### config.mk
export PLATFORM = ihp-sg13g2
export DESIGN_NAME = matmul_unit
export DESIGN_NICKNAME = d
export VERILOG_FILES = /design/src/rtl/matmul_unit_pkg.sv /design/src/rtl/matmul_mac.sv /design/src/rtl/matmul_unit.sv
export SDC_FILE = /design/constraint.sdc
export NUM_CORES = 2
export LEC_CHECK = 0
export ABC_AREA = 1
export BUFFER_PORTS_ARGS = -buffer_cell sg13g2_buf_2
export CORE_UTILIZATION = 30
export CTS_BUF_LIST = sg13g2_buf_8
export CTS_CLUSTER_SIZE = 4
export DETAILED_ROUTE_END_ITERATION = 7
export PLACE_DENSITY = 0.48
export SLEW_MARGIN = 20
export SYNTH_ARGS = -nofsm -noshare
export SYNTH_HDL_FRONTEND = slang
export SYNTH_SLANG_ARGS = --single-unit
### constraint.sdc
create_clock -name clk -period 10.7 [get_ports clk]
set_clock_uncertainty 0.05 [all_clocks]
set_input_delay 1.605 -clock clk [delete_from_list [all_inputs] [get_ports clk]]
set_output_delay 1.605 -clock clk [all_outputs]
set_load 0.02 [all_outputs]
### src/rtl/matmul_unit_pkg.sv
// Shared definitions for the execute-stage matrix-multiply unit: FSM encoding
// and the address constants used to place C after B in memory.
package matmul_unit_pkg;

    typedef enum logic [2:0] {
        IDLE    = 3'd0,
        LOAD    = 3'd1,
        COMPUTE = 3'd2,
        STORE   = 3'd3,
        DONE    = 3'd4
    } mmState;

    localparam logic [31:0] WordBytes = 32'd4;

    // C is stored immediately after the N*N words of B.
    function automatic logic [31:0] cOffset(input int n);
        return WordBytes * 32'(n * n);
    endfunction

endpackage

### src/rtl/matmul_mac.sv
// W-bit signed multiply-accumulate register. The product keeps only its low
// W bits and the running sum wraps modulo 2^W.
module matmul_mac #(
    parameter int W = 32
) (
    input  logic         clk,
    input  logic         reset,
    input  logic         en,
    input  logic         clr,
    input  logic [W-1:0] aIn,
    input  logic [W-1:0] bIn,
    output logic [W-1:0] acc
);

    logic signed [W-1:0] aS;
    logic signed [W-1:0] bS;
    logic signed [W-1:0] acc_p1;

    assign aS  = aIn;
    assign bS  = bIn;
    assign acc = acc_p1;

    // Evaluated entirely in W-bit context: truncating multiply, wrapping add.
    function automatic logic signed [W-1:0] wrapMac(
        input logic signed [W-1:0] base,
        input logic signed [W-1:0] x,
        input logic signed [W-1:0] y
    );
        return base + x * y;
    endfunction

    // Stage p1: accumulator; clr restarts the sum with the current product.
    always_ff @(posedge clk) begin
        if (reset) begin
            acc_p1 <= '0;
        end else if (en) begin
            acc_p1 <= wrapMac(clr ? '0 : acc_p1, aS, bS);
        end
    end

endmodule

### src/rtl/matmul_unit.sv
// Execute-stage matrix multiply: loads NxN matrices A and B, computes C = A x B
// one MAC per cycle and writes C back, stalling E through MatmulBusy.
module matmul_unit
    import matmul_unit_pkg::*;
#(
    parameter int N = 2,
    parameter int W = 32
) (
    input  logic         clk,
    input  logic         reset,
    input  logic         MatmulStartE,
    input  logic [31:0]  ABaseE,
    input  logic [31:0]  BBaseE,
    output logic         MatmulBusy,
    output logic         MatmulDone,
    output logic [31:0]  MemAddr,
    output logic         MemRE,
    input  logic [W-1:0] MemRData,
    output logic         MemWE,
    output logic [W-1:0] MemWData
);

    localparam int NN        = N * N;
    localparam int LoadReads = 2 * NN;
    localparam int CntW      = $clog2(LoadReads + 1);
    localparam int IdxW      = $clog2(N);
    localparam int ElW       = $clog2(NN);
    localparam logic [31:0] COffset = cOffset(N);

    mmState state;
    mmState nextState;

    logic [CntW-1:0] loadCnt;
    logic [IdxW-1:0] iIdx;
    logic [IdxW-1:0] jIdx;
    logic [IdxW-1:0] kIdx;
    logic [31:0]     aBase;
    logic [31:0]     bBase;

    logic            rdVld_p1;
    logic [CntW-1:0] rdIdx_p1;

    logic [W-1:0] aMem [NN];
    logic [W-1:0] bMem [NN];

    logic         macEn;
    logic         macClr;
    logic [W-1:0] acc;

    logic [ElW-1:0] aSel;
    logic [ElW-1:0] bSel;
    logic [ElW-1:0] cSel;
    logic           lastK;
    logic           lastJ;
    logic           lastI;
    logic           inA;
    logic [31:0]    loadAddr;
    logic [31:0]    storeAddr;

    assign lastK = (kIdx == IdxW'(N - 1));
    assign lastJ = (jIdx == IdxW'(N - 1));
    assign lastI = (iIdx == IdxW'(N - 1));

    assign aSel = ElW'(iIdx) * ElW'(N) + ElW'(kIdx);
    assign bSel = ElW'(kIdx) * ElW'(N) + ElW'(jIdx);
    assign cSel = ElW'(iIdx) * ElW'(N) + ElW'(jIdx);

    // The first N*N reads walk A, the next N*N walk B.
    assign inA       = (loadCnt < CntW'(NN));
    assign loadAddr  = inA ? aBase + 32'(loadCnt) * WordBytes
                           : bBase + 32'(loadCnt - CntW'(NN)) * WordBytes;
    assign storeAddr = bBase + COffset + 32'(cSel) * WordBytes;

    matmul_mac #(
        .W(W)
    ) uMac (
        .clk  (clk),
        .reset(reset),
        .en   (macEn),
        .clr  (macClr),
        .aIn  (aMem[aSel]),
        .bIn  (bMem[bSel]),
        .acc  (acc)
    );

    always_ff @(posedge clk) begin
        if (reset) begin
            state    <= IDLE;
            loadCnt  <= '0;
            iIdx     <= '0;
            jIdx     <= '0;
            kIdx     <= '0;
            aBase    <= '0;
            bBase    <= '0;
            rdVld_p1 <= 1'b0;
            rdIdx_p1 <= '0;
        end else begin
            state    <= nextState;
            rdVld_p1 <= MemRE;
            rdIdx_p1 <= loadCnt;
            case (state)
                IDLE: begin
                    if (MatmulStartE) begin
                        aBase   <= ABaseE;
                        bBase   <= BBaseE;
                        loadCnt <= '0;
                        iIdx    <= '0;
                        jIdx    <= '0;
                        kIdx    <= '0;
                    end
                end
                LOAD:    loadCnt <= loadCnt + CntW'(1);
                COMPUTE: kIdx <= lastK ? '0 : kIdx + IdxW'(1);
                STORE: begin
                    if (lastJ) begin
                        jIdx <= '0;
                        iIdx <= lastI ? '0 : iIdx + IdxW'(1);
                    end else begin
                        jIdx <= jIdx + IdxW'(1);
                    end
                end
                default: ;
            endcase
        end
    end

    // Stage p1: read data returns one cycle after the strobe and lands in A or B.
    always_ff @(posedge clk) begin
        if (rdVld_p1) begin
            if (rdIdx_p1 < CntW'(NN)) begin
                aMem[ElW'(rdIdx_p1)] <= MemRData;
            end else begin
                bMem[ElW'(rdIdx_p1 - CntW'(NN))] <= MemRData;
            end
        end
    end

    always_comb begin
        nextState  = state;
        MatmulBusy = 1'b0;
        MatmulDone = 1'b0;
        MemRE      = 1'b0;
        MemWE      = 1'b0;
        MemAddr    = '0;
        MemWData   = '0;
        macEn      = 1'b0;
        macClr     = 1'b0;
        case (state)
            IDLE: begin
                // Stall asserts in the very cycle the start is seen.
                if (MatmulStartE) begin
                    MatmulBusy = 1'b1;
                    nextState  = LOAD;
                end
            end
            LOAD: begin
                MatmulBusy = 1'b1;
                if (loadCnt < CntW'(LoadReads)) begin
                    MemRE   = 1'b1;
                    MemAddr = loadAddr;
                end else begin
                    nextState = COMPUTE;
                end
            end
            COMPUTE: begin
                MatmulBusy = 1'b1;
                macEn      = 1'b1;
                macClr     = (kIdx == '0);
                if (lastK) begin
                    nextState = STORE;
                end
            end
            STORE: begin
                MatmulBusy = 1'b1;
                MemWE      = 1'b1;
                MemAddr    = storeAddr;
                MemWData   = acc;
                nextState  = (lastI && lastJ) ? DONE : COMPUTE;
            end
            DONE: begin
                // A start still held in E is deliberately ignored here.
                MatmulDone = 1'b1;
                nextState  = IDLE;
            end
            default: nextState = IDLE;
        endcase
    end

endmodule

Yosys cells after proc, flatten, opt, wreduce, memory -nomap -nowiden
Memory sizes are Yosys's and may differ from the RTL's. Cells that the tools add are included.

Output and inout port bits: 68. Input port bits: 99. Word-level logic and storage cells: 85. Bits in writable memories: 256. Register bits after elaboration: 111. Memories: 2.

Memories: aMem (words 4, bits a word 32, read ports 1, clocked after Yosys merged registers in 0, write ports 1, line matmul_unit.sv:43) `logic [W-1:0] aMem [NN];`; bMem (words 4, bits a word 32, read ports 1, clocked after Yosys merged registers in 0, write ports 1, line matmul_unit.sv:44) `logic [W-1:0] bMem [NN];`.

Equality and inequality tests: 8. Order comparisons: 3. Add/subtract/negate cells: 14. Reduce and logical (&&, ||, !) cells: 12. Bitwise operators: 1. Multiplexer cells: 34. Multiply operators: 1.

Operators by type and width (count): 32-bit two-way mux (4); 32-bit adder (2); 32-bit one-hot mux with 2 select lines (1); 32-bit by 4-bit adder with 32-bit output (1); 32-bit by 5-bit adder with 32-bit output, second input constant (1); 32-bit by 6-bit adder with 32-bit output (1); 32-bit by 32-bit multiplier with 32-bit output (1); 1-bit two-way mux (18); 3-bit two-way mux (4); 3-bit one-hot mux with 4 select lines (1); 4-bit by 3-bit < comparator with 1-bit output, second input constant (2); 2-bit inequality test, second input constant (4); 1-bit one-hot mux with 2 select lines (4); 4-bit one-hot mux with 2 select lines (1); 2-bit AND reduction (4); 2-bit by 1-bit adder with 2-bit output (3); 3-bit by 2-bit == test with 1-bit output, second input constant (2); 3-bit AND reduction (2); 2-bit nonzero test (3); 4-bit by 3-bit subtractor with 5-bit output, second input constant (1); 4-bit by 1-bit adder with 4-bit output, second input constant (1); 4-bit < comparator, second input constant (1); 4-bit two-way mux (1); 1-bit adder, second input constant (3); other kinds (7) (7).

Logic depth before layout (Yosys ltp)
Depth after elaboration: 5. Depth in mapped cells: 65. Gate-level depth less buffers: 63.

Modules after synthesis
From an unflattened synthesis, not the netlist that was laid out.

Cell total of the unflattened synthesis: 5956. Area, all modules: 70674.6 µm².

By module, submodules not included: matmul_mac (area each 38533.2 µm², cells an instance 3736, times used 1, seq. area each 1567.6 µm²); matmul_unit (area each 32141.4 µm², cells an instance 2220, times used 1, seq. area each 16411.2 µm²).

Least setup slack after synthesis
Ideal clock, no wire load.

Path kind: reg-to-output. From: reg loadCnt[1]. To: out MemAddr[31]. Path buffers: 1. Setup slack: 5218 ps. Stages on the path, launching flop included: 57. Data required time: 9045 ps. Arrival: 3827 ps. Path through: dfrbpq_1 buf_4 xor2_1 inv_2 nor3_2 a21oi_2 nor2_1 inv_2 a21oi_1 nand2b_1 nand2_1 and2_2 nor2_2 inv_2 nor2_2 nand4_1 nor2_1 inv_1 [... 21 more ...] inv_1 nor2_1 inv_4 nor2_1 inv_4 nor2_1 inv_1 nor2_1 inv_2 nor2_1 inv_2 nor2_1 inv_4 nor3_1 a21oi_1 o21ai_1 nand3_1 o21ai_1.

Longest elaborated chain between the ends: 5. Elaborated cells on any way between the ends: 8. Classes of those cells: add/sub: 3; order compare: 2; mux: 3.

RTL lines: start, declared (line matmul_unit.sv:33) `logic [CntW-1:0] loadCnt;`; start signal, assigned (line matmul_unit.sv:112) `LOAD: loadCnt <= loadCnt + CntW'(1);`; 4-bit by 3-bit subtractor with 5-bit output (line matmul_unit.sv:71) `: bBase + 32'(loadCnt - CntW'(NN)) * WordBytes;`; 32-bit adder (line matmul_unit.sv:71); 32-bit two-way mux (line matmul_unit.sv:70) `assign loadAddr = inA ? aBase + 32'(loadCnt) * WordBytes`; 32-bit two-way mux * (line matmul_unit.sv:158) `if (loadCnt < CntW'(LoadReads)) begin`; 32-bit one-hot mux with 2 select lines * (line matmul_unit.sv:148) `case (state)`; end, declared (line matmul_unit.sv:16) `output logic [31:0] MemAddr,`.

Mark *: on every way between the ends. The rest lies on a longest branch, timed or not.

Worst setup path in the final report
Ends and elaborated chain as after synthesis.

==> results.toml <==
[sta]
finalCritPeriodShare = 0.615
finalSetupViolations = 0
hold_viol_final = 0
drv_fanout = 1
max_freq_ghz = 0.152
worst_slew_pin_slew_ps = 596
tns_ps = 0
rsz0062_at_grt = "false"
fin_crit_ps = 6580
fin_ws_ps = 4120
drv_slew = 0
relSlewSlack = 0.762

[cells_and_area]
nets = 6568
final_cells = 6472
diodes = 0
drive_above_1_share = 0.0686
layout_commonest_cell = "nand2_1"
area_growth_syn_to_layout_pct = 7.17
layout_common_cells = "nand2_1 (1072), xor2_1 (756), nor2_1 (744), o21ai_1 (518), inv_1 (421)"

[placed_design]
dp_hpwl_um = 132000
place_ws_ps = 4540
dp.cells = 6358
port_buffers = 166
place_congestion = 0.473

[floorplan]
rows = 127
chipHeight_um = 520
die_area_um2 = 271000
core_um2 = 233000
die_w_um = 520
taps = 0
io_pins = 167
start_util = 0.303

[critical_path]
crit_buf_inv = 22
cp.required_ps = 9050
worstSetupPathType = "reg -> out"
cp.arrival_ps = 4930
slowest_delay_ps = 270
crit_family = "simple AND/OR/NAND/NOR gates"
crit_top_cell = "nor2_1"
r2r_start = "kIdx"
path_max_fanout = 7
cp-startpoint = "loadCnt[1]"
endpoint_kind = "output pin"
critPathLaunchType = "flop"
cp_slowest_cell = "dfrbpq_1"

[synthesis]
synth_seq_cells = 367
synth_xor_area_frac = 0.206
synth_area_per_cell_um2 = 12.1
ys_warn_count = 1
synthCells = 5811
synth-main-ff-cell = "dfrbpq_1"
synth_compound_area_frac = 0.151
synthSimpleGateAreaFrac = 0.293
muxShareOfSynthArea = 0
seq_area_frac_synth = 0.255
synth_area_um2 = 70600
yosysUniqueCellTypes = 40
synth_comb_area_leader = "simple AND/OR/NAND/NOR gates"

[detailed_routing]
wl_metal2_um = 77200
wl_per_cell_um = 24.5
wl_um = 159000
drt_iter0_markers = 1334
ant_nets = 0
routed.top_layer = "Metal4"
drc = 0
dr.pass1.iters = 5
num_vias = 35836
wl_metal4_um = 2750
vias_per_cell = 5.54
routed-wl-metal3_um = 78600

[clock_network]
cts_buffer_depth = 3
clkTransAtPathRegs_ps = 20
clk_latency_ps = 440
hold_buffers = 0
post_cts_resized = 0
cts-htree-levels = 4
postCtsSetupRepairBufs = 0
cts_buffers = 109
cts_root_buf = "buf_8"
cts_sinks = 367
tritoncts = "built"

[global_routing]
grt_pass1_vias = 36450
grt_pass1_wl_um = 242000
grt_overflow = 0
grt_max_degree = 17
grt_usage = 0.0751
antenna_found_initial = 1

[outcome]
outcome = "finished with violations"
violations = "max-fanout violations"

[hold_path]
hp-class = "reg -> reg"
hold_start = "bMem[1][4]"

[flow_run]
drv_cap = 0
[layout make-up]
cell class	instances	area, um2
Timing Repair Buffer	487	3840
Fill cell	16068	157000
Sequential cell	367	18000
Inverter	460	2680
Tie cell	367	2660
Multi-Input combinational cell	4677	45800
Clock inverter	1	5.44
Clock buffer	113	2670
[metal layers]
metal   global-route usage  up-vias
Metal4            0.000517        0
Metal5                   0        -
Metal1                   -    19553
Metal2               0.163    15904
Metal3               0.138      379
[flip-flops by register name, indices dropped and copies added, names as in the netlist]
signal and count:
bMem 128, iIdx 1, aMem 128, rdIdx_p1 4, loadCnt 4, aBase 32, state 3, bBase 32
uMac.acc 32, rdVld_p1 1, jIdx 1, kIdx 1
[cell usage after synthesis, types with 24 or more instances]
cell / instances / area, um2
and2_1: 230 / 2090
dfrbpq_1: 367 / 18000
buf_16: 30 / 1360
buf_4: 34 / 494
a21o_1: 226 / 2870
inv_2: 27 / 196
buf_2: 48 / 435
nor2_1: 744 / 5400
xnor2_1: 245 / 3560
nor2_2: 25 / 272
inv_1: 420 / 2290
buf_8: 24 / 566
xor2_1: 756 / 11000
buf_1: 168 / 1220
nand3_1: 246 / 2230
nor2b_1: 77 / 699
nand2_1: 1072 / 7780
o21ai_1: 518 / 4700
nand2b_1: 59 / 535
nor3_1: 25 / 227
a21oi_1: 298 / 2700
nand2_2: 82 / 893
[worst min-delay path, stage by stage, from the launching register on]
cell and delay, ps:
dfrbpq_1 170, nand2_1 40, o21ai_1 40
[final timing paths]
kind         slack (ps)            to  cells past startpoint
max                4120   MemAddr[31]                     56
max reg2reg        4620  uMac.acc[31]                     46
min                 240    bMem[1][4]                      2
min reg2reg         240    bMem[1][4]                      2
[logic make-up (layout without fill, tap and decap cells)]
family                 count (synthesis)  after routing
AO/OA/AOI/OAI                       1072           1072
XOR/XNOR                            1001           1001
buffers and inverters                766           1061
flip-flops                           367            367
other                                  1            367
AND/OR/NAND/NOR                     2604           2604
[metrics by stage]
stage                     hold slack [ps]  instance area [um2]  utilization
after floorplan                       216                73300            -
after global placement                227                73000        0.314
after detailed placement              229                73000        0.314
after CTS                             237                75700        0.325
after global routing                  249                75700        0.325
final                                 235                75700        0.325
Power is left out: the tool's default activity adds up to more than one toggle a clock period on the data nets, which glitch-free logic cannot reach.
